==> src/rtl/watch_pkg.sv <==
// Shared encodings for the watch datapath: edit modes, active-low segment
// patterns for a {g,f,e,d,c,b,a} common-anode digit, and digit slot indices.
package watch_pkg;

  typedef enum logic [1:0] {
    MODE_RUN    = 2'b00,
    MODE_EDIT_H = 2'b01,
    MODE_EDIT_M = 2'b10,
    MODE_EDIT_S = 2'b11
  } mode_t;

  localparam logic [6:0] SEG_DIGIT [0:9] = '{
    7'b1000000, 7'b1111001, 7'b0100100, 7'b0110000, 7'b0011001,
    7'b0010010, 7'b0000010, 7'b1111000, 7'b0000000, 7'b0010000
  };
  localparam logic [6:0] SEG_BLANK = 7'b1111111;
  localparam logic [6:0] SEG_DASH  = 7'b0111111;

  localparam logic [2:0] IDX_H_TENS  = 3'd0;
  localparam logic [2:0] IDX_H_UNITS = 3'd1;
  localparam logic [2:0] IDX_M_TENS  = 3'd2;
  localparam logic [2:0] IDX_M_UNITS = 3'd3;
  localparam logic [2:0] IDX_S_TENS  = 3'd4;
  localparam logic [2:0] IDX_S_UNITS = 3'd5;

endpackage

==> src/rtl/seg7_decode.sv <==
// BCD digit to active-low 7-segment pattern. Codes 10-14 are blank and
// code 15 is the dash used for out-of-range fields.
module seg7_decode
  import watch_pkg::*;
(
  input  logic [3:0] code,
  output logic [6:0] seg
);

  always_comb begin
    seg = SEG_BLANK;
    case (code)
      4'd0:    seg = SEG_DIGIT[0];
      4'd1:    seg = SEG_DIGIT[1];
      4'd2:    seg = SEG_DIGIT[2];
      4'd3:    seg = SEG_DIGIT[3];
      4'd4:    seg = SEG_DIGIT[4];
      4'd5:    seg = SEG_DIGIT[5];
      4'd6:    seg = SEG_DIGIT[6];
      4'd7:    seg = SEG_DIGIT[7];
      4'd8:    seg = SEG_DIGIT[8];
      4'd9:    seg = SEG_DIGIT[9];
      4'd15:   seg = SEG_DASH;
      default: seg = SEG_BLANK;
    endcase
  end

endmodule

==> src/rtl/watch_display_scanner.sv <==
// Six-digit multiplexed display driver for the watch: per-frame snapshot of
// h:m:s, anti-ghosting dead time per slot, and blinking of the edited field.
module watch_display_scanner
  import watch_pkg::*;
#(
  parameter int REFRESH_DIV = 100_000,
  parameter int DEAD_CYCLES = 1_000,
  parameter int BLINK_DIV   = 25_000_000
) (
  input  logic       clk,
  input  logic       reset_n,
  input  logic [4:0] hours,
  input  logic [5:0] minutes,
  input  logic [5:0] seconds,
  input  logic [1:0] mode,
  output logic [5:0] an,
  output logic [6:0] seg,
  output logic       dp
);

  localparam int CNT_W = $clog2(REFRESH_DIV);
  localparam int BLK_W = (BLINK_DIV > 1) ? $clog2(BLINK_DIV) : 1;
  localparam logic [CNT_W-1:0] CNT_LAST = CNT_W'(REFRESH_DIV - 1);
  localparam logic [BLK_W-1:0] BLK_LAST = BLK_W'(BLINK_DIV - 1);

  logic [CNT_W-1:0] cnt;
  logic [2:0]       idx;
  logic [BLK_W-1:0] blk_cnt;
  logic             phase;
  mode_t            mode_q;
  logic [4:0]       sh_hours;
  logic [5:0]       sh_minutes;
  logic [5:0]       sh_seconds;

  logic       cnt_last;
  logic       dead;
  logic       mode_changed;
  logic [5:0] field_val;
  logic       field_ok;
  mode_t      field_mode;
  logic [3:0] tens_d;
  logic [3:0] units_d;
  logic [3:0] code;
  logic [6:0] seg_dig;
  logic       blank;

  // Divide by 10 for 0..63 using reciprocal multiply (205/2048).
  function automatic logic [3:0] div10(input logic [5:0] v);
    logic [13:0] p;
    p = 14'(v) * 14'd205;
    return 4'(p >> 11);
  endfunction

  assign cnt_last     = (cnt == CNT_LAST);
  assign dead         = (int'(cnt) < DEAD_CYCLES);
  assign mode_changed = (mode_t'(mode) != mode_q);

  always_comb begin
    field_val  = 6'd0;
    field_ok   = 1'b0;
    field_mode = MODE_RUN;
    case (idx)
      IDX_H_TENS, IDX_H_UNITS: begin
        field_val  = {1'b0, sh_hours};
        field_ok   = (sh_hours < 5'd24);
        field_mode = MODE_EDIT_H;
      end
      IDX_M_TENS, IDX_M_UNITS: begin
        field_val  = sh_minutes;
        field_ok   = (sh_minutes < 6'd60);
        field_mode = MODE_EDIT_M;
      end
      IDX_S_TENS, IDX_S_UNITS: begin
        field_val  = sh_seconds;
        field_ok   = (sh_seconds < 6'd60);
        field_mode = MODE_EDIT_S;
      end
      default: ;
    endcase
    tens_d  = div10(field_val);
    units_d = 4'(field_val - 6'(tens_d) * 6'd10);
    // Odd slots carry the units digit of their field.
    code    = !field_ok ? 4'hF : (idx[0] ? units_d : tens_d);
    blank   = phase && (mode_q != MODE_RUN) && (mode_q == field_mode);
  end

  seg7_decode u_seg7_decode (
    .code (code),
    .seg  (seg_dig)
  );

  // Slot/digit scan and frame snapshot
  always_ff @(posedge clk or negedge reset_n) begin
    if (!reset_n) begin
      cnt        <= '0;
      idx        <= IDX_H_TENS;
      sh_hours   <= '0;
      sh_minutes <= '0;
      sh_seconds <= '0;
    end else begin
      if (cnt_last) begin
        cnt <= '0;
        if (idx == IDX_S_UNITS) begin
          idx        <= IDX_H_TENS;
          sh_hours   <= hours;
          sh_minutes <= minutes;
          sh_seconds <= seconds;
        end else begin
          idx <= idx + 3'd1;
        end
      end else begin
        cnt <= cnt + CNT_W'(1);
      end
    end
  end

  // Blink timebase, restarted on any mode change
  always_ff @(posedge clk or negedge reset_n) begin
    if (!reset_n) begin
      blk_cnt <= '0;
      phase   <= 1'b0;
      mode_q  <= MODE_RUN;
    end else begin
      mode_q <= mode_t'(mode);
      if (mode_changed) begin
        blk_cnt <= '0;
        phase   <= 1'b0;
      end else if (blk_cnt == BLK_LAST) begin
        blk_cnt <= '0;
        phase   <= ~phase;
      end else begin
        blk_cnt <= blk_cnt + BLK_W'(1);
      end
    end
  end

  // Registered display pins
  always_ff @(posedge clk or negedge reset_n) begin
    if (!reset_n) begin
      an  <= 6'b111111;
      seg <= SEG_BLANK;
      dp  <= 1'b1;
    end else if (dead) begin
      an  <= 6'b111111;
      seg <= SEG_BLANK;
      dp  <= 1'b1;
    end else begin
      an  <= ~(6'b000001 << idx);
      seg <= blank ? SEG_BLANK : seg_dig;
      dp  <= blank ? 1'b1 : !((idx == IDX_H_UNITS) || (idx == IDX_M_UNITS));
    end
  end

endmodule

==> config.mk <==
export PLATFORM = asap7
export DESIGN_NAME = watch_display_scanner
export DESIGN_NICKNAME = d
export VERILOG_FILES = /design/src/rtl/watch_pkg.sv /design/src/rtl/seg7_decode.sv /design/src/rtl/watch_display_scanner.sv
export SDC_FILE = /design/constraint.sdc
export NUM_CORES = 1
export LEC_CHECK = 0
export BUFFER_PORTS_ARGS = -buffer_cell BUFx4_ASAP7_75t_R
export CAP_MARGIN = 20
export CORE_MARGIN = 0.5
export CORE_UTILIZATION = 45
export CORNER = TC
export DETAILED_ROUTE_END_ITERATION = 8
export PLACE_DENSITY = 0.74
export SYNTH_ARGS = -nofsm -noshare
export SYNTH_HDL_FRONTEND = slang
export SYNTH_SLANG_ARGS = --single-unit
==> constraint.sdc <==
# times in ps, capacitances in fF
create_clock -name clk -period 1050 [get_ports clk]
set_input_delay 210 -clock clk [delete_from_list [all_inputs] [get_ports clk]]
set_output_delay 210 -clock clk [all_outputs]
set_load 3 [all_outputs]
==> asap7_excerpts/config.mk <==
# Excerpt of asap7/config.mk
# The design's config.mk overrides what is set with ?=.
export DONT_USE_CELLS          = *x1p*_ASAP7* *xp*_ASAP7*
export DONT_USE_CELLS          += SDF* ICG*
export PLACE_DENSITY ?= 0.60
export MIN_ROUTING_LAYER       ?= M2
export MIN_CLK_ROUTING_LAYER   ?= M4
export MAX_ROUTING_LAYER       ?= M7
==> asap7_excerpts/tech.lef <==
# Excerpt of asap7/lef/asap7_tech_1x_201209.lef
LAYER M2
  TYPE ROUTING ;
  DIRECTION HORIZONTAL ;
  WIDTH 0.018 ;
  PITCH 0.045 0.036 ;
END M2
LAYER M3
  TYPE ROUTING ;
  DIRECTION VERTICAL ;
  PITCH 0.036 ;
  WIDTH 0.018 ;
END M3
LAYER M4
  TYPE ROUTING ;
  DIRECTION HORIZONTAL ;
  PITCH 0.048 ;
  WIDTH 0.024 ;
END M4
LAYER M5
  TYPE ROUTING ;
  DIRECTION VERTICAL ;
  PITCH 0.048 ;
  WIDTH 0.024 ;
END M5
LAYER M6
  TYPE ROUTING ;
  DIRECTION HORIZONTAL ;
  PITCH 0.064 ;
  WIDTH 0.032 ;
END M6
LAYER M7
  TYPE ROUTING ;
  DIRECTION VERTICAL ;
  PITCH 0.064 ;
  WIDTH 0.032 ;
  TYPE ROUTING ;
  DIRECTION VERTICAL ;
END M7
# Excerpt of asap7/lef/asap7sc7p5t_28_R_1x_220121a.lef
SITE asap7sc7p5t
  CLASS CORE ;
  SIZE 0.054 BY 0.270 ;
END asap7sc7p5t
==> asap7_excerpts/setRC.tcl <==
# Excerpt of asap7/setRC.tcl
# kohm/um and fF/um, for estimates until the routed wires are extracted.
set_layer_rc -layer M2 -resistance 4.62311E-02 -capacitance 1.84542E-01
set_layer_rc -layer M3 -resistance 3.63251E-02 -capacitance 1.53955E-01
set_layer_rc -layer M4 -resistance 2.03083E-02 -capacitance 1.89434E-01
set_layer_rc -layer M5 -resistance 1.93005E-02 -capacitance 1.71593E-01
set_layer_rc -layer M6 -resistance 1.18619E-02 -capacitance 1.76146E-01
set_layer_rc -layer M7 -resistance 1.25311E-02 -capacitance 1.47030E-01
set_wire_rc -signal -resistance 3.23151E-02 -capacitance 1.73323E-01
set_wire_rc -clock -resistance 5.13971E-02 -capacitance 1.44549E-01
==> asap7_excerpts/cells.lib <==
/* Excerpt of the cell library that the flow read, with its values unchanged. It holds, for a
   selection of cell families, the type with the most total area after synthesis of the first run.
   Some cells of the worst setup path after layout of the first run are included. Delay tables are
   given for some arcs of that path, cut to the rows and columns near its slews and loads. Of an
   arc's conditions, only those that set its delay on the path are kept. All files have the units
   and conditions of the first. Everything else is left out. */
/* asap7/lib/NLDM/asap7sc7p5t_AO_RVT_TT_nldm_211120.lib.gz */
library (asap7sc7p5t_AO_RVT_TT_nldm_211120) {
  delay_model : table_lookup;
  capacitive_load_unit (1,ff);
  leakage_power_unit : "1pW";
  time_unit : "1ps";
  voltage_unit : "1V";
  nom_temperature : 25;
  nom_voltage : 0.7;
  operating_conditions (PVT_0P7V_25C) {
    process : 1;
    temperature : 25;
    voltage : 0.7;
  }
  lu_table_template (delay_template_7x7_x1) {
    variable_1 : input_net_transition;
    variable_2 : total_output_net_capacitance;
  }
  cell (AO221x1_ASAP7_75t_R) {
    area : 0.1458;
    pin (Y) {
      direction : output;
      function : "(A1 * A2) + (B1 * B2) + (C)";
      max_capacitance : 46.08;
      timing () {
        related_pin : "C";
        timing_sense : positive_unate;
        timing_type : combinational;
        when : "(A1 * !A2 * B1 * !B2)";
        cell_fall (delay_template_7x7_x1) {
          index_1 ("5, 10");
          index_2 ("1.44, 2.88");
          values ( \
            "32.9187, 38.8571", \
            "34.1732, 40.1273" \
          );
        }
      }
    }
    pin (A1) {
      direction : input;
      capacitance : 0.47191;
      rise_capacitance : 0.464921;
      fall_capacitance : 0.47191;
    }
    pin (A2) {
      direction : input;
      capacitance : 0.437606;
      rise_capacitance : 0.435392;
      fall_capacitance : 0.437606;
    }
    pin (B1) {
      direction : input;
      capacitance : 0.517836;
      rise_capacitance : 0.517645;
      fall_capacitance : 0.517836;
    }
    pin (B2) {
      direction : input;
      capacitance : 0.484954;
      rise_capacitance : 0.484954;
      fall_capacitance : 0.479405;
    }
    pin (C) {
      direction : input;
      capacitance : 0.481658;
      rise_capacitance : 0.475252;
      fall_capacitance : 0.481658;
    }
  }
}
/* asap7/lib/NLDM/asap7sc7p5t_INVBUF_RVT_TT_nldm_220122.lib.gz */
library (asap7sc7p5t_INVBUF_RVT_TT_nldm_211120) {
  lu_table_template (delay_template_7x7_x1) {
    variable_1 : input_net_transition;
    variable_2 : total_output_net_capacitance;
  }
  cell (INVx1_ASAP7_75t_R) {
    area : 0.04374;
    pin (Y) {
      direction : output;
      function : "!A";
      max_capacitance : 46.08;
      timing () {
        related_pin : "A";
        timing_sense : negative_unate;
        timing_type : combinational;
        cell_fall (delay_template_7x7_x1) {
          index_1 ("20, 40, 80, 160");
          index_2 ("0.72, 1.44, 2.88, 5.76, 11.52, 23.04");
          values ( \
            "10.1061, 13.3743, 18.4017, 27.697, 46.399, 83.5346", \
            "13.269, 17.8226, 24.5832, 35.049, 53.655, 90.7296", \
            "17.3575, 23.7179, 33.1966, 47.1425, 68.0362, 105.158", \
            "22.5185, 31.2389, 44.3655, 63.7283, 92.1292, 134.491" \
          );
        }
      }
    }
    pin (A) {
      direction : input;
      capacitance : 0.619928;
      rise_capacitance : 0.619928;
      fall_capacitance : 0.619647;
    }
  }
}
/* asap7/lib/NLDM/asap7sc7p5t_SEQ_RVT_TT_nldm_220123.lib */
library (asap7sc7p5t_SEQ_RVT_TT_nldm_220123) {
  lu_table_template (delay_template_7x7) {
    variable_1 : input_net_transition;
    variable_2 : total_output_net_capacitance;
  }
  cell (DFFASRHQNx1_ASAP7_75t_R) {
    area : 0.37908;
    leakage_power () {
      value : 288.555;
    }
    pin (QN) {
      direction : output;
      function : "IQN";
      max_capacitance : 46.08;
      timing () {
        related_pin : "CLK";
        timing_sense : non_unate;
        timing_type : rising_edge;
        cell_rise (delay_template_7x7) {
          index_1 ("10, 20, 40");
          index_2 ("11.52, 23.04");
          values ( \
            "105.117, 151.12", \
            "108.496, 154.343", \
            "114.05, 160.054" \
          );
        }
      }
    }
    pin (CLK) {
      direction : input;
      capacitance : 0.462899;
      rise_capacitance : 0.462899;
      fall_capacitance : 0.461096;
    }
    pin (D) {
      direction : input;
      capacitance : 0.561679;
      rise_capacitance : 0.561679;
      fall_capacitance : 0.558755;
    }
    pin (RESETN) {
      direction : input;
      capacitance : 0.73979;
      rise_capacitance : 0.73979;
      fall_capacitance : 0.737324;
    }
    pin (SETN) {
      direction : input;
      capacitance : 1.07945;
      rise_capacitance : 1.07724;
      fall_capacitance : 1.07945;
    }
    ff (IQN,IQNN) {
      clear : "!SETN";
      clocked_on : "CLK";
      next_state : "!D";
      preset : "!RESETN";
    }
  }
}
/* asap7/lib/NLDM/asap7sc7p5t_SIMPLE_RVT_TT_nldm_211120.lib.gz */
library (asap7sc7p5t_SIMPLE_RVT_TT_nldm_211120) {
  lu_table_template (delay_template_7x7_x1) {
    variable_1 : input_net_transition;
    variable_2 : total_output_net_capacitance;
  }
  cell (AND3x1_ASAP7_75t_R) {
    area : 0.08748;
    leakage_power () {
      value : 100.76;
    }
    pin (Y) {
      direction : output;
      function : "(A * B * C)";
      max_capacitance : 46.08;
    }
    pin (A) {
      direction : input;
      capacitance : 0.589755;
      rise_capacitance : 0.589102;
      fall_capacitance : 0.589755;
    }
    pin (B) {
      direction : input;
      capacitance : 0.553015;
      rise_capacitance : 0.553015;
      fall_capacitance : 0.541101;
    }
    pin (C) {
      direction : input;
      capacitance : 0.55229;
      rise_capacitance : 0.55229;
      fall_capacitance : 0.539277;
    }
  }
  cell (FAx1_ASAP7_75t_R) {
    area : 0.20412;
    pin (CON) {
      direction : output;
      function : "(!A * !B) + (!A * !CI) + (!B * !CI)";
      max_capacitance : 46.08;
    }
    pin (SN) {
      direction : output;
      function : "(A * B * !CI) + (A * !B * CI) + (!A * B * CI) + (!A * !B * !CI)";
      max_capacitance : 46.08;
      timing () {
        related_pin : "B";
        timing_sense : non_unate;
        timing_type : combinational;
        cell_rise (delay_template_7x7_x1) {
          index_1 ("20, 40, 80");
          index_2 ("1.44, 2.88");
          values ( \
            "50.7684, 76.449", \
            "56.883, 82.5032", \
            "67.8347, 95.5923" \
          );
        }
      }
    }
    pin (A) {
      direction : input;
      capacitance : 1.82696;
      rise_capacitance : 1.82329;
      fall_capacitance : 1.82696;
    }
    pin (B) {
      direction : input;
      capacitance : 1.99671;
      rise_capacitance : 1.99586;
      fall_capacitance : 1.99671;
    }
    pin (CI) {
      direction : input;
      capacitance : 1.49446;
      rise_capacitance : 1.4923;
      fall_capacitance : 1.49446;
    }
  }
  cell (NAND2x1_ASAP7_75t_R) {
    area : 0.08748;
    leakage_power () {
      value : 91.2355;
    }
    pin (Y) {
      direction : output;
      function : "(!A) + (!B)";
      max_capacitance : 46.08;
    }
    pin (A) {
      direction : input;
      capacitance : 0.990183;
      rise_capacitance : 0.990183;
      fall_capacitance : 0.953971;
    }
    pin (B) {
      direction : input;
      capacitance : 0.990331;
      rise_capacitance : 0.988843;
      fall_capacitance : 0.990331;
    }
  }
  cell (OR2x2_ASAP7_75t_R) {
    area : 0.08748;
    pin (Y) {
      direction : output;
      function : "(A) + (B)";
      max_capacitance : 92.16;
      timing () {
        related_pin : "B";
        timing_sense : positive_unate;
        timing_type : combinational;
        cell_fall (delay_template_7x7_x1) {
          index_1 ("10, 20");
          index_2 ("1.44, 2.88");
          values ( \
            "24.0987, 27.5225", \
            "27.3217, 30.7461" \
          );
        }
      }
    }
    pin (A) {
      direction : input;
      capacitance : 0.506717;
      rise_capacitance : 0.495458;
      fall_capacitance : 0.506717;
    }
    pin (B) {
      direction : input;
      capacitance : 0.520764;
      rise_capacitance : 0.520764;
      fall_capacitance : 0.519559;
    }
  }
  cell (XNOR2x2_ASAP7_75t_R) {
    area : 0.16038;
    pin (Y) {
      direction : output;
      function : "(A * B) + (!A * !B)";
      max_capacitance : 92.16;
      timing () {
        related_pin : "A";
        timing_sense : negative_unate;
        timing_type : combinational;
        when : "!B";
        cell_fall (delay_template_7x7_x1) {
          index_1 ("20, 40, 80, 160");
          index_2 ("2.88, 5.76, 11.52");
          values ( \
            "42.1549, 48.0828, 58.3498", \
            "46.8208, 52.7563, 63.0091", \
            "53.332, 59.2533, 69.5114", \
            "62.4794, 68.371, 78.6378" \
          );
        }
      }
    }
    pin (A) {
      direction : input;
      capacitance : 0.972655;
      rise_capacitance : 0.968393;
      fall_capacitance : 0.972655;
    }
    pin (B) {
      direction : input;
      capacitance : 0.940348;
      rise_capacitance : 0.940348;
      fall_capacitance : 0.83577;
    }
  }
}
# [Yosys cells after proc, flatten, opt, wreduce, memory -nomap -nowiden]
# Memories as Yosys holds them, arrays and structs flattened.
# Cells that the tools add are included.
[op_classes] n_addsub=4 multipliers=2 magnitude_cmp=4 n_eq_ne=9 shifts=1 muxes=16 bitwise_logic=2 reduce_logical=11
[op_table] cell="25-bit 2-to-1 mux" count=2
[op_table] cell="25-bit by 1-bit adder with 25-bit output (second input constant)" count=1
[op_table] cell="25-bit == test (second input constant)" count=1
[op_table] cell="6-bit one-hot mux with 3 select lines" count=1
[op_table] cell="17-bit by 1-bit adder with 17-bit output (second input constant)" count=1
[op_table] cell="17-bit == test (second input constant)" count=1
[op_table] cell="17-bit by 10-bit < comparator with 1-bit output (second input constant)" count=1
[op_table] cell="17-bit 2-to-1 mux" count=1
[op_table] cell="6-bit by 8-bit multiplier with 14-bit output (second input constant)" count=1
[op_table] cell="7-bit 2-to-1 mux" count=2
[op_table] cell="6-bit < comparator (second input constant)" count=2
[op_table] cell="4-bit 2-to-1 mux" count=2
[op_table] cell="3-bit by 2-bit == test with 1-bit output (second input constant)" count=2
[op_table] cell="3-bit == test (second input constant)" count=2
[op_table] cell="6-bit 2-to-1 mux" count=1
[op_table] cell="6-bit NOT" count=1
[op_table] cell="2-bit one-hot mux with 3 select lines" count=1
[op_table] cell="2-bit OR reduction" count=3
[op_table] cell="1-bit by 3-bit left shift with 6-bit output (first input constant)" count=1
[op_table] cell="5-bit < comparator (second input constant)" count=1
[op_table] cell="1-bit 2-to-1 mux" count=4
[op_table] cell="2-bit nonzero test" count=2
[op_table] cell="4-bit subtractor" count=1
[op_table] cell="3-bit by 1-bit adder with 3-bit output (second input constant)" count=1
[op_table] cell="12 further kinds" count=13
[totals] reg_bits=79 romBits=112 inputBits=21 output_inout_bits=14 word_cells=61 n_memories=1
[memory_table] name="(no name shown)" words=16 word_bits=7 read_ports=1 rd_clocked_by_memory_dff=0 wr=0 line_no="seg7_decode.sv:12" rtl="case (code)"

# [Longest topological paths before layout]
# Gate-level depths: netlist of the first run.
# An unclocked memory read counts as a cell.
[depth] word_depth=11 mapped_depth=22 depth_no_buf=20

# [Modules after synthesis]
# Synthesis of the first run repeated with hierarchy kept, for this count alone.
[hier_totals] hier_cells=503 area_unflattened_um2=71.398
[modules_own_cells] mod="watch_display_scanner" instances=1 cells_each=479 area_each_um2=69.313
[modules_own_cells] mod="seg7_decode" instances=1 cells_each=24 area_each_um2=2.085

# [Worst setup path before layout of the first run]
# Ideal clock, no wire load.
[synth_path] path_kind="register -> register" start="register idx[1]" end="register seg[0]" t_arrival_ps=679.7 setup_slack_ps=351.7 path_stages_with_launch=23 n_path_buf=2 cell_sequence="DFFASRHQNx1 BUFx2 INVx2 AND2x2 AO32x1 BUFx2 XNOR2x2 OR2x2 AO221x1 FAx1 INVx1 AO21x1 AO221x1 AND4x1 OR4x1 XNOR2x2 NOR2x1 FAx1 AO21x1 INVx1 XNOR2x2 AND3x1 OR2x2"
[synth_between] elab_chain_len=11
[synth_lines] element="start: declaration" line_no="watch_display_scanner.sv:27" rtl="logic [2:0] idx;"
[synth_lines] element="start signal: assignment" line_no="watch_display_scanner.sv:109" rtl="idx <= idx + 3'd1;"
[synth_lines] element="3-bit == test (tied with other cells)" line_no="watch_display_scanner.sv:62" rtl="case (idx)"
[synth_lines] element="2-bit OR reduction" line_no="watch_display_scanner.sv:62"
[synth_lines] element="6-bit one-hot mux with 3 select lines" line_no="watch_display_scanner.sv:62"
[synth_lines] element="6-bit by 8-bit multiplier with 14-bit output" line_no="watch_display_scanner.sv:50" rtl="p = 14'(v) * 14'd205;"
[synth_lines] element="3-bit by 3-bit multiplier with 3-bit output" line_no="watch_display_scanner.sv:81" rtl="units_d = 4'(field_val - 6'(tens_d) * 6'd10);"
[synth_lines] element="4-bit subtractor" line_no="watch_display_scanner.sv:81"
[synth_lines] element="4-bit 2-to-1 mux (2 in series)" line_no="watch_display_scanner.sv:83" rtl="code = !field_ok ? 4'hF : (idx[0] ? units_d : tens_d);"
[synth_lines] element="memory read 16 x 7 bit"
[synth_lines] element="7-bit 2-to-1 mux *" line_no="watch_display_scanner.sv:149" rtl="seg <= blank ? SEG_BLANK : seg_dig;"
[synth_lines] element="7-bit 2-to-1 mux *" line_no="watch_display_scanner.sv:143" rtl="end else if (dead) begin"
[synth_lines] element="end signal: assignment" line_no="watch_display_scanner.sv:149"
[synth_lines] element="end: declaration" line_no="watch_display_scanner.sv:17" rtl="output logic [6:0] seg,"
# Every way passes the cells marked *; elsewhere a longest branch is shown, timed or not.
# A chain may end at the register's enable or synchronous reset.

# [Worst setup path after layout of the first run]
[layout_path] start="register idx[2]" end="register seg[6]"
# Same word-level chain as after synthesis.

# [The excerpt's cells in the synthesized netlist of the first run]
[synth_cells_by_type] cell="DFFASRHQNx1" count=79 total_area_um2=29.947
[synth_cells_by_type] cell="NAND2x1" count=62 total_area_um2=5.424
[synth_cells_by_type] cell="AND3x1" count=32 total_area_um2=2.799
[synth_cells_by_type] cell="XNOR2x2" count=15 total_area_um2=2.406
[synth_cells_by_type] cell="INVx1" count=44 total_area_um2=1.925
[synth_cells_by_type] cell="OR2x2" count=21 total_area_um2=1.837
[synth_cells_by_type] cell="FAx1" count=4 total_area_um2=0.816
[synth_cells_by_type] cell="AO221x1" count=4 total_area_um2=0.583
[synth_cells_by_type] cell="types not in the excerpt (28)" count=181 total_area_um2=18.954
[synth_cells_by_type] cell="all cells" count=442 total_area_um2=64.691

# [Worst setup path after layout of the first run, arc by arc]
# With extracted wires. A load is pins plus wire; the timer also models wire resistance, so a delay can differ from the table's value at that load.
[layout_path_start] path_kind="register -> register" launch_clock_arrival_ps=63.6
[layout_arcs] cell="DFFASRHQNx1" pins="CLK to QN" edge_in_out="rise to rise" wire_delay_in_ps=0.0 input_slew_ps=24.8 fanout=16 load_cap_fF=12.17 arc_delay_ps=112.1 out_arrival_ps=175.7
[layout_arcs] cell="INVx1" pins="A to Y" edge_in_out="rise to fall" wire_delay_in_ps=0.8 input_slew_ps=120.7 fanout=8 load_cap_fF=6.86 arc_delay_ps=60.1 out_arrival_ps=236.7
[layout_arcs] cell="NAND2x1" pins="A to Y" edge_in_out="fall to rise" wire_delay_in_ps=0.2 input_slew_ps=73.6 fanout=1 load_cap_fF=0.53 arc_delay_ps=26.5 out_arrival_ps=263.4
[layout_arcs] cell="AO32x1" pins="A3 to Y" edge_in_out="rise to rise" wire_delay_in_ps=0.0 input_slew_ps=25.7 fanout=8 load_cap_fF=7.14 arc_delay_ps=53.9 out_arrival_ps=317.3
[layout_arcs] cell="XNOR2x2" pins="A to Y" edge_in_out="rise to fall" wire_delay_in_ps=0.7 input_slew_ps=71.0 fanout=3 load_cap_fF=2.90 arc_delay_ps=51.8 out_arrival_ps=369.8
[layout_arcs] cell="OR2x2" pins="B to Y" edge_in_out="fall to fall" wire_delay_in_ps=0.3 input_slew_ps=17.8 fanout=1 load_cap_fF=0.59 arc_delay_ps=24.6 out_arrival_ps=394.6
[layout_arcs] cell="AO221x1" pins="B1 to Y" edge_in_out="fall to fall" wire_delay_in_ps=0.0 input_slew_ps=8.4 fanout=1 load_cap_fF=2.11 arc_delay_ps=34.0 out_arrival_ps=428.7
[layout_arcs] cell="FAx1" pins="B to SN" edge_in_out="fall to rise" wire_delay_in_ps=0.1 input_slew_ps=23.2 fanout=2 load_cap_fF=1.78 arc_delay_ps=57.7 out_arrival_ps=486.5
[layout_arcs] cell="INVx1" pins="A to Y" edge_in_out="rise to fall" wire_delay_in_ps=0.1 input_slew_ps=62.7 fanout=1 load_cap_fF=0.66 arc_delay_ps=15.1 out_arrival_ps=501.8
[layout_arcs] cell="AO21x1" pins="B to Y" edge_in_out="fall to fall" wire_delay_in_ps=0.1 input_slew_ps=17.1 fanout=1 load_cap_fF=0.65 arc_delay_ps=23.6 out_arrival_ps=525.4
[layout_arcs] cell="AO221x1" pins="C to Y" edge_in_out="fall to fall" wire_delay_in_ps=0.1 input_slew_ps=9.3 fanout=3 load_cap_fF=1.89 arc_delay_ps=35.8 out_arrival_ps=561.3
[layout_arcs] cell="AND4x1" pins="C to Y" edge_in_out="fall to fall" wire_delay_in_ps=0.1 input_slew_ps=20.4 fanout=1 load_cap_fF=0.63 arc_delay_ps=20.6 out_arrival_ps=581.9
[layout_arcs] cell="OR4x1" pins="C to Y" edge_in_out="fall to fall" wire_delay_in_ps=0.0 input_slew_ps=7.9 fanout=2 load_cap_fF=2.08 arc_delay_ps=43.5 out_arrival_ps=625.4
[layout_arcs] cell="XNOR2x2" pins="B to Y" edge_in_out="fall to rise" wire_delay_in_ps=0.2 input_slew_ps=24.1 fanout=2 load_cap_fF=2.16 arc_delay_ps=35.3 out_arrival_ps=661.0
[layout_arcs] cell="NOR2x1" pins="B to Y" edge_in_out="rise to fall" wire_delay_in_ps=0.1 input_slew_ps=15.7 fanout=1 load_cap_fF=1.53 arc_delay_ps=13.7 out_arrival_ps=674.8
[layout_arcs] cell="FAx1" pins="CI to SN" edge_in_out="fall to rise" wire_delay_in_ps=0.1 input_slew_ps=28.7 fanout=1 load_cap_fF=0.70 arc_delay_ps=40.6 out_arrival_ps=715.5
[layout_arcs] cell="AO21x1" pins="A2 to Y" edge_in_out="rise to rise" wire_delay_in_ps=0.1 input_slew_ps=36.0 fanout=4 load_cap_fF=2.43 arc_delay_ps=32.0 out_arrival_ps=747.5
[layout_arcs] cell="INVx1" pins="A to Y" edge_in_out="rise to fall" wire_delay_in_ps=0.1 input_slew_ps=26.6 fanout=3 load_cap_fF=2.19 arc_delay_ps=17.7 out_arrival_ps=765.3
[layout_arcs] cell="OA211x2" pins="C to Y" edge_in_out="fall to fall" wire_delay_in_ps=0.1 input_slew_ps=21.1 fanout=1 load_cap_fF=0.64 arc_delay_ps=40.3 out_arrival_ps=805.7
[layout_arcs] cell="AO21x1" pins="B to Y" edge_in_out="fall to fall" wire_delay_in_ps=0.0 input_slew_ps=12.7 fanout=1 load_cap_fF=0.90 arc_delay_ps=23.5 out_arrival_ps=829.2
[layout_arcs] cell="AO21x1" pins="A2 to Y" edge_in_out="fall to fall" wire_delay_in_ps=0.1 input_slew_ps=11.3 fanout=1 load_cap_fF=0.77 arc_delay_ps=20.9 out_arrival_ps=850.3
[layout_capture] t_arrival_ps=850.3 t_required_ps=1110.1 setup_slack_ps=259.8

==> results.md, run 1 <==
* Util after Layout at 0.5301
* Period utilization at 0.7526
* Worst path arrival time at 850 ps
* FF-to-FF End: seg[6]
* Peak supply drop at 0.0005241 V
* Setup Skew at 4.717 ps
* Share of layout cells above drive strength 1 at 0.2944
* Yosys cell types at 36
* R2r startpoint: idx[2]
* Crit Path Max Fanout at 16
* Setup TNS Final at 0 ps
* Die H at 12.99 um
* Fill count at 714
* Hold Crit Depth at 0
* Largest net degree at the start of global routing at 80
* MaxCap Viol Count at 0
* Final Hold Viols at 0
* CP Cell Sequence: INVx1 -> NAND2x1 -> AO32x1 -> XNOR2x2 -> OR2x2 -> AO221x1 -> FAx1 -> INVx1 -> AO21x1 -> AO221x1 -> AND4x1 -> OR4x1 -> XNOR2x2 -> NOR2x1 -> FAx1 -> AO21x1 -> INVx1 -> OA211x2 -> AO21x1 -> AO21x1
* Share of the synthesized area in the top cell type at 0.4629
* CTS buffer count at 9
* Max incr delay on CP at 112 ps
* First-pass GRT wire length at 1761 um
* CTS tree: built
* Clock sink count at 79
* Overall Power at 122.0 uW
* Synth Cell Area at 64.69 um^2
* Yosys Warn Count at 1
* GRT Overall Usage at 0.08135
* FF+latch area at 29.95 um^2
* IO buf count at 34
* Gp weighted congestion at 0.5530
* Post-CTS resize count at 0
* F_max at 1265 MHz
* Layout area overhead at 16.18%
* CTS H-tree depth at 3
* Post-Syn Instances at 442
* Hold endpoint: cnt[0]
* Vias per Instance at 6.519
* Min-delay src: cnt[0]
* Die W at 12.99 um
* Initial DRC count at 119
* Dominant synthesized flop cell: DFFASRHQNx1
* Hold-fix buffers, CTS at 0
* Final min period at 790.2 ps
* DR vias at 4205
* #FFs+latches synth at 79
* N_diodes at 0
* Final wirelength at 1039 um
* Post-route ant nets at 0
* Pwr/cell area at 1624 nW/um^2
* Cell taking the most area after synthesis: DFFASRHQNx1
* Worst EP required at 1110 ps
* Area occupied by multi-input gates at 31.68 um^2
* Setup repair bufs after CTS at 0
* Most common cell in the netlist: DFFASRHQNx1
* Fin nets at 577
* Die area at 168.7 um^2
* Worst-Margin Slew at 237.7 ps
* Clk Tree Root Cell: BUFx4
* Initial DRT Pass Iterations at 4
* Seq/Total Area, Yosys at 0.4629
* Status: finished clean
* Vias in the first global route at 3968
* Register-to-register setup slack at 260 ps
* Crit start category: register
* Crit path top cell by count: AO21x1
* # DRC at 0
* Rel. slew slack at 0.2571
* Core Area at 141.8 um^2
* Clock latency on the worst-skew pair at 65 ps
* Initial Utilization at 0.4563
* Grt ovf at 0
* Wire length per cell at 1.611 um
* Clock slew at reported path FFs at 25 ps
* Commonest cells in the synthesized netlist: DFFASRHQNx1, NAND2x1, INVx1
* Worst hold-check path type: reg -> reg
* Synth area leaders: DFFASRHQNx1, NAND2x1, AND3x1
* RSZ-0062 raised after global routing: no
* Async set-reset flop share out of synthesis at 1.000
* # IOs at 35
* CP Class: reg -> reg
* Worst setup EP type: register
* Lkg Pwr at 0.06048 uW
* Final Setup Violations at 0
* Final Max Tran Viols at 0
* Post-DP HPWL at 774.3 um
* FF-to-FF path depth at 20
* Core Rows at 44
* Synth Area per Inst at 0.1464 um^2
* Slowest stage cell on the critical path: DFFASRHQNx1
* Worst-case clock buffer depth at 2
## critical path: cells and delay by family, from the launching register on
| family | cells | cell delay, ps |
|---|---|---|
| xor gates and xnor gates | 2 | 87 |
| and+or+nand+nor | 5 | 129 |
| adders and majority gates | 2 | 98 |
| buffers and inverters | 3 | 93 |
| AOI/OAI and AO/OA | 8 | 264 |
| DFF | 1 | 112 |
## cell type report
class                           count  area share
Tap cell                           88     0.03414
Timing Repair Buffer               35     0.04733
Tie cell                           79     0.04597
Clock buffer                       11     0.01726
Multi-Input combinational cell    303      0.4215
Clock inverter                      5    0.008923
Sequential cell                    79      0.3984
Inverter                           45     0.02638
## power breakdown
group	internal, uW	switching, uW	total, uW
logic	2.72	5.29	8.06
registers	54.8	0.504	55.3
clock network	25.3	33.4	58.7
total	82.8	39.2	122
## flip-flops by register name (all words and copies together) (netlist names)
signal,count
blk_cnt,25
cnt,17
seg,7
an,6
sh_minutes,6
sh_seconds,6
sh_hours,5
idx,3
mode_q,2
dp,1
phase,1
## worst max-delay path by stage
stage	cells past startpoint	from	slack [ps]	to
detailed placement	20	idx[2]	265	seg[6]
global route	20	idx[2]	228	seg[6]
global placement	20	idx[2]	281	seg[0]
CTS	20	idx[2]	263	seg[0]
finish	20	idx[2]	260	seg[6]
floorplan	22	idx[1]	352	seg[0]
## per-stage QoR
| step | setup slack (ps) | instances | hold slack [ps] | cell area, um^2 |
|---|---|---|---|---|
| 5_1_grt | 228.5 | 645 | 60.33 | 75.16 |
| 2_1_floorplan | 351.7 | 520 | 55.10 | 68.10 |
| 4_1_cts | 262.8 | 645 | 59.51 | 75.16 |
| 3_3_place_gp | 280.9 | 629 | 56.46 | 73.19 |
| 6_report | 259.8 | 645 | 59.64 | 75.16 |
| 3_5_place_dp | 265.1 | 629 | 57.30 | 73.19 |
## cells by family after synthesis
| family | synth area share |
|---|---|
| compound gates | 0.1240 |
| xor+xnor | 0.07730 |
| fa+ha+maj | 0.01465 |
| buf+inv | 0.04665 |
| flops | 0.4629 |
| other cells | 0.0006761 |
| simple gates | 0.2738 |
## placed cells by master (no fill, tap or decap), types with 2 or more instances in the layout
cell type,netlist,final
AND2x2,25,25
AND3x1,32,32
AND4x1,4,4
AO21x1,12,12
AO221x1,4,4
AO22x1,2,2
AO32x1,2,2
AOI211x1,2,2
AOI21x1,5,5
BUFx4,0,43
DFFASRHQNx1,79,79
FAx1,4,4
INVx1,44,44
INVx3,0,2
INVx5,0,2
NAND2x1,62,62
NOR2x1,10,10
OA211x2,6,6
OA21x2,23,23
OA22x2,2,2
OAI21x1,10,10
OR2x2,21,21
OR3x1,23,23
OR3x2,2,2
OR4x1,9,9
OR5x1,7,7
TIEHIx1,1,79
XNOR2x2,15,15
XOR2x2,14,14
## routing by layer
| metal | share of wire | vias to the layer above | routed length, um | track usage |
|---|---|---|---|---|
| M6 | 0 | 0 | 0 | 0 |
| M4 | 0.074 | 19 | 77 | 0.01927 |
| M7 | 0 | - | 0 | 0 |
| M2 | 0.41 | 2369 | 421 | 0.1989 |
| M3 | 0.50 | 210 | 522 | 0.1574 |
| M5 | 0.017 | 0 | 18 | 0.02441 |
| M1 | - | 1607 | - | - |
No activity file was read; power rests on OpenSTA's default activity.
==> inputs of run 2 (changes only) <==
- PLACE_DENSITY: 0.74 -> 0.77
- clock period: 1050 -> 674 ps (I/O delays scaled with it)
==> results.md, run 2 (synthesis gave the netlist of run 1 again) <==
* Fin nets at 608 (+5.4%)
* Overall Power at 176.3 uW (+44%)
* Initial DRT Pass Iterations at 4 (unchanged)
* CTS H-tree depth at 3 (unchanged)
* Worst EP required at 733 ps (-377 ps)
* Layout area overhead at 19.99%
* Peak supply drop at 0.001118 V (+110%)
* Clk Tree Root Cell: BUFx4
* Clock latency on the worst-skew pair at 65 ps (about the same)
* Final min period at 665.4 ps (-124.8 ps)
* Worst-case clock buffer depth at 2 (unchanged)
* Core Rows at 44 (unchanged)
* Post-Layout Inst Area at 77.62 um^2 (+3.3%)
* Die W at 12.99 um (unchanged)
* First-pass GRT wire length at 1755 um (-0.34%)
* Pre-CTS setup slack at -3.101 ps (-268.2 ps)
* Grt ovf at 0 (unchanged)
* RSZ-0062 raised after global routing: yes
* Setup ws final at 8.601 ps (-251.2 ps)
* Vias in the first global route at 3992 (+0.60%)
* CP Class: reg -> reg
* Initial Utilization at 0.4563 (unchanged)
* Initial DRC count at 97 (-18%)
* Cell Int Power at 118.7 uW (+43%)
* Clock sink count at 79 (unchanged)
* Vias per Instance at 6.327 (-2.9%)
* Fill count at 698 (-2.2%)
* Post-route ant nets at 0 (unchanged)
* Setup Skew at 4.896 ps (+0.1794 ps)
* Final Setup Violations at 0 (unchanged)
* Post-DP HPWL at 759.9 um (-1.9%)
* Gp weighted congestion at 0.5416 (-2.1%)
* Share of layout cells above drive strength 1 at 0.3373 (+0.04287)
* Sw Pwr at 57.56 uW (+47%)
* IO buf count at 34 (unchanged)
* Worst setup EP type: register
* CTS buffer count at 9 (unchanged)
* Seq pwr share at 0.489 (+0.036)
* Wire length per cell at 1.526 um (-5.3%)
* DR vias at 4271 (+1.6%)
* Crit Path Max Fanout at 5 (-11)
* Worst path arrival time at 725 ps (-126 ps)
* Number of flip-flops in the largest register at 25 (unchanged)
* CTS tree: built
* Sw Share at 0.3265 (+0.005102)
* Biggest register: blk_cnt
* Die H at 12.99 um (unchanged)
* Final wirelength at 1030 um (-0.87%)
* Period utilization at 0.9872 (+0.2346)
* Most frequent cells in the layout: DFFASRHQNx1, TIEHIx1, NAND2x1
* Core Area at 141.8 um^2 (unchanged)
* Largest net degree at the start of global routing at 80 (unchanged)
* Worst hold-check path type: reg -> reg
* Worst-Margin Slew at 267.5 ps (+29.75 ps)
* Lkg Pwr at 0.06717 uW (+11%)
* Hold-fix buffers, CTS at 0 (unchanged)
* Rel. slew slack at 0.1641 (-0.09298)
* Largest registers: blk_cnt x25, cnt x17, seg x7
* Die area at 168.7 um^2 (unchanged)
* Clock slew at reported path FFs at 24 ps (about the same)
* Final Max Tran Viols at 0 (unchanged)
* Area post-placement at 74.43 um^2 (+1.7%)
* Comb pwr share at 0.071 (+0.005)
* Final Hold Viols at 0 (unchanged)
* # IOs at 35 (unchanged)
* N_diodes at 0 (unchanged)
* # DRC at 0 (unchanged)
* Crit start category: register
* MaxCap Viol Count at 0 (unchanged)
* F_max at 1503 MHz (+19%)
* Pwr/cell area at 2271 nW/um^2 (+40%)
* GRT Overall Usage at 0.08006 (-0.001287)
* Clock network fraction of design power at 0.440 (-0.041)
* Status: finished clean
run 2: changes by cell type in the layout (fill, tap and decap cells not counted), moves of 2 or more:
cell / delta
AND2x2: -2
AND2x4: +2
BUFx3: +30
INVx1: -2
INVx4: +3
run 2: worst max-delay path, cell delays in order (launching register included):
cell	delay, ps
DFFASRHQNx1	78
BUFx6f	30
AND2x4	21
AO211x2	28
OA211x2	41
OR2x2	23
AO221x1	34
FAx1	51
INVx1	14
AO21x1	23
AO221x1	35
AND4x1	20
OR4x1	41
XNOR2x2	34
NOR2x1	14
FAx1	41
AO21x2	35
OR2x2	30
AND2x2	22
OA21x2	23
AO21x1	20
run 2: worst paths after layout:
| path | slack, ps | startpoint | depth (start not counted) | endpoint |
|---|---|---|---|---|
| min reg2reg | 61 | cnt[0] | 0 | cnt[0] |
| min in group asynchronous | 87 | reset_n | 1 | blk_cnt[11] |
| min | 61 | cnt[0] | 0 | cnt[0] |
| max | 9 | idx[2] | 20 | seg[3] |
| max reg2reg | 9 | idx[2] | 20 | seg[3] |
| max in group asynchronous | 471 | reset_n | 1 | seg[3] |
run 2: final cells by class:
cell class | instances | area (um^2) | share of cell area
repair buffers | 66 | 6.328 | 0.08152
clock inverters | 5 | 0.4228 | 0.005447
flip-flops and latches | 79 | 29.95 | 0.3858
inverters | 45 | 2.041 | 0.02630
well taps | 88 | 2.566 | 0.03306
tie cells | 79 | 3.455 | 0.04452
clock buffers | 10 | 0.9914 | 0.01277
multi-input cells | 303 | 31.87 | 0.4106
run 2: power by group through the flow:
| stage | Clock (uW) | Sequential (uW) | Combinational (uW) |
|---|---|---|---|
| floorplan | 0 | 88.9 | 6.25 |
| global route | 82.9 | 86.2 | 13.5 |
| detailed placement | 0 | 89.0 | 12.3 |
| CTS | 79.0 | 86.2 | 12.4 |
| finish | 77.6 | 86.2 | 12.5 |
| global placement | 0 | 89.0 | 12.3 |
run 2: timing repair:
action / in CTS / in global routing
endpoints found under the setup margin: 3 / 3
resized for setup: 4 / 2
setup buffers: 3 / 14
cloned: 0 / 1
pin swaps: 2 / 16
run 2: per-layer routing:
layer  vias up  wire [um]  part of all wire  GRT usage
M7           -          0                 0          0
M6           0          0                 0          0
M5           0         16             0.016    0.01661
M4          16         79             0.077    0.02554
M3         207        533              0.52     0.1640
M2        2383        400              0.39     0.1852
M1        1665          -                 -          -
run 2: stage by stage:
stage / utilization / setup TNS, ps / hold WS (ps) / std cells
detailed placement: 0.5250 / -8.610 / 57.90 / 642
finish: 0.5475 / 0 / 60.86 / 675
global placement: 0.5250 / 0 / 56.69 / 642
global route: 0.5475 / -12.22 / 62.47 / 675
floorplan: - / 0 / 55.10 / 520
CTS: 0.5378 / 0 / 60.43 / 660
==> inputs of run 3 (changes only) <==
- PLACE_DENSITY: 0.77 -> 0.74
- clock period: 674 -> 800 ps (I/O delays scaled with it)
==> results.md, run 3 (synthesis gave the netlist of run 1 again) <==
* MaxCap Viol Count at 0 (unchanged)
* Share of layout cells above drive strength 1 at 0.2970 (-0.04035)
* Rel. slew slack at 0.2506 (+0.08645)
* GRT Overall Usage at 0.08040 (+0.0003430)
* Wire length per cell at 1.549 um (+1.5%)
* Comb pwr share at 0.066 (-0.005)
* First-pass GRT wire length at 1755 um (unchanged)
* WL M4 at 83 um (+5.1%)
* R2r startpoint: idx[1]
* Final wirelength at 1002 um (-2.7%)
* Core Area at 141.8 um^2 (unchanged)
* Lkg Pwr at 0.06089 uW (-9.3%)
* N_diodes at 0 (unchanged)
* Register-to-register setup slack at 62 ps (+54 ps)
* Post-DP HPWL at 747 um (-1.7%)
* Final Hold Viols at 0 (unchanged)
* Core Rows at 44 (unchanged)
* Biggest register: blk_cnt
* Clock sink count at 79 (unchanged)
* Most frequent cells in the layout: DFFASRHQNx1, TIEHIx1, NAND2x1
* Sw Share at 0.3192 (-0.007279)
* M2 Wirelength at 408 um (+2.0%)
* Vias in the first global route at 3884 (-2.7%)
* Clock latency on the worst-skew pair at 65 ps (about the same)
* Die area at 168.7 um^2 (unchanged)
* Hold endpoint: cnt[0]
* Max incr delay on CP at 93 ps (+14 ps)
* Final Setup Violations at 0 (unchanged)
* Final min period at 737.9 ps (+72.50 ps)
* F_max at 1355 MHz (-9.8%)
* Hold Crit Depth at 0 (unchanged)
* Cell Int Power at 108.6 uW (-8.5%)
* CP Class: reg -> reg
* Min-delay src: cnt[0]
* Number of flip-flops in the largest register at 25 (unchanged)
* Worst path arrival time at 786 ps (+61 ps)
* Worst hold-check path type: reg -> reg
* # DRC at 0 (unchanged)
* Worst-case clock buffer depth at 2 (unchanged)
* Crit start category: register
* Peak supply drop at 0.0007159 V (-36%)
* Largest registers: blk_cnt x25, cnt x17, seg x7
* CP Cell Sequence: INVx2 -> AND2x2 -> AO22x1 -> NAND2x1 -> XNOR2x2 -> FAx1 -> INVx1 -> AO21x1 -> AO221x1 -> AND4x1 -> OR4x1 -> XNOR2x2 -> NOR2x1 -> FAx1 -> AO21x1 -> INVx1 -> XNOR2x2 -> AND3x1 -> OR2x2
* # IOs at 35 (unchanged)
* Grt ovf at 0 (unchanged)
* Slowest stage cell on the critical path: DFFASRHQNx1
* Largest net degree at the start of global routing at 80 (unchanged)
* FF-to-FF End: seg[0]
* Status: finished clean
* Vias per Instance at 6.448 (+1.9%)
* Hold-fix buffers, CTS at 0 (unchanged)
* DR vias at 4172 (-2.3%)
* Die W at 12.99 um (unchanged)
* Setup Skew at 4.750 ps (-0.1458 ps)
* Initial Utilization at 0.4563 (unchanged)
* Post-route ant nets at 0 (unchanged)
* Crit Path Max Fanout at 12 (+7)
* Worst EP required at 848 ps (+115 ps)
* Clk Tree Root Cell: BUFx4
* Initial DRT Pass Iterations at 4 (unchanged)
* Die H at 12.99 um (unchanged)
* Final Max Tran Viols at 0 (unchanged)
* Wire length on M3 at 490 um (-8.1%)
* Setup TNS Final at 0 ps (unchanged)
* RSZ-0062 raised after global routing: no
* Clock network fraction of design power at 0.479 (+0.039)
* Sw Pwr at 50.95 uW (-11%)
* Post-CTS resize count at 0 (-4)
* Worst-Margin Slew at 239.8 ps (-27.66 ps)
* Setup repair bufs after CTS at 0 (-3)
* CTS H-tree depth at 3 (unchanged)
* Pwr/cell area at 2119 nW/um^2 (-6.7%)
* Initial DRC count at 88 (-9.3%)
* FF-to-FF path depth at 19 (-5.0%)
* CTS buffer count at 9 (unchanged)
* IO buf count at 34 (unchanged)
* Final hold slack at 59.36 ps (-1.501 ps)
* CTS tree: built
* Seq pwr share at 0.455 (-0.034)
* Worst setup EP type: register
* Fin nets at 579 (-4.8%)
* Gp weighted congestion at 0.5639 (+4.1%)
* Clock slew at reported path FFs at 26 ps (about the same)
* Layout area overhead at 16.45%
* Period utilization at 0.9224 (-0.06487)
* Crit path top cell by count: XNOR2x2
run 3: cell count changes in the layout (fill, tap and decap cells not counted), moves of 2 or more:
cell,previous run,this run
BUFx3,31,3
AND2x4,2,0
INVx1,42,44
AND2x2,23,25
INVx4,3,0
run 3: worst max path at each step:
stage	start	depth (start not counted)	to	slack, ps
after floorplan	idx[1]	22	seg[0]	102
after global placement	idx[1]	19	seg[0]	83
after detailed placement	idx[1]	19	seg[6]	69
after CTS	idx[1]	19	seg[0]	64
after global routing	idx[1]	19	seg[0]	37
final	idx[1]	19	seg[0]	62
run 3: power by group through the flow:
stage | Clock, uW | Sequential [uW] | Combinational, uW
global route | 81.7 | 72.5 | 11.3
CTS | 77.9 | 72.6 | 10.5
detailed placement | 0 | 75.0 | 10.5
global placement | 0 | 75.0 | 10.4
floorplan | 0 | 74.9 | 5.27
finish | 76.5 | 72.6 | 10.5
run 3: stage by stage:
| stage | setup WS [ps] | utilization | cell area [um^2] | instances | power (uW) |
|---|---|---|---|---|---|
| after floorplan | 101.7 | - | 68.10 | 520 | 80.15 |
| after global placement | 82.61 | 0.5175 | 73.37 | 631 | 85.42 |
| after detailed placement | 69.21 | 0.5175 | 73.37 | 631 | 85.49 |
| after CTS | 63.55 | 0.5314 | 75.33 | 647 | 161.0 |
| after global routing | 36.75 | 0.5314 | 75.33 | 647 | 165.6 |
| final | 62.10 | 0.5314 | 75.33 | 647 | 159.6 |
run 3: layer usage:
layer	global-route usage	part of all wire
M7	0	0
M6	0	0
M5	0.02567	0.020
M4	0.02000	0.083
M3	0.1516	0.49
M2	0.1992	0.41
run 3: critical path, delay by kind of cell, from the launching register on:
kind / cells / cell delay [ps]
adders and majority gates: 2 / 92
xor gates and xnor gates: 3 / 111
and+or+nand+nor: 7 / 202
DFF: 1 / 93
buffers and inverters: 3 / 65
AOI/OAI and AO/OA: 4 / 154
run 3: cell type report:
class	instances	area [um^2]
clock inverter	5	0.6707
multi-input combinational	303	31.68
fill	749	66.44
inverter	45	1.983
timing repair buffer	37	3.732
tap	88	2.566
sequential	79	29.95
tie	79	3.455
clock buffer	11	1.298
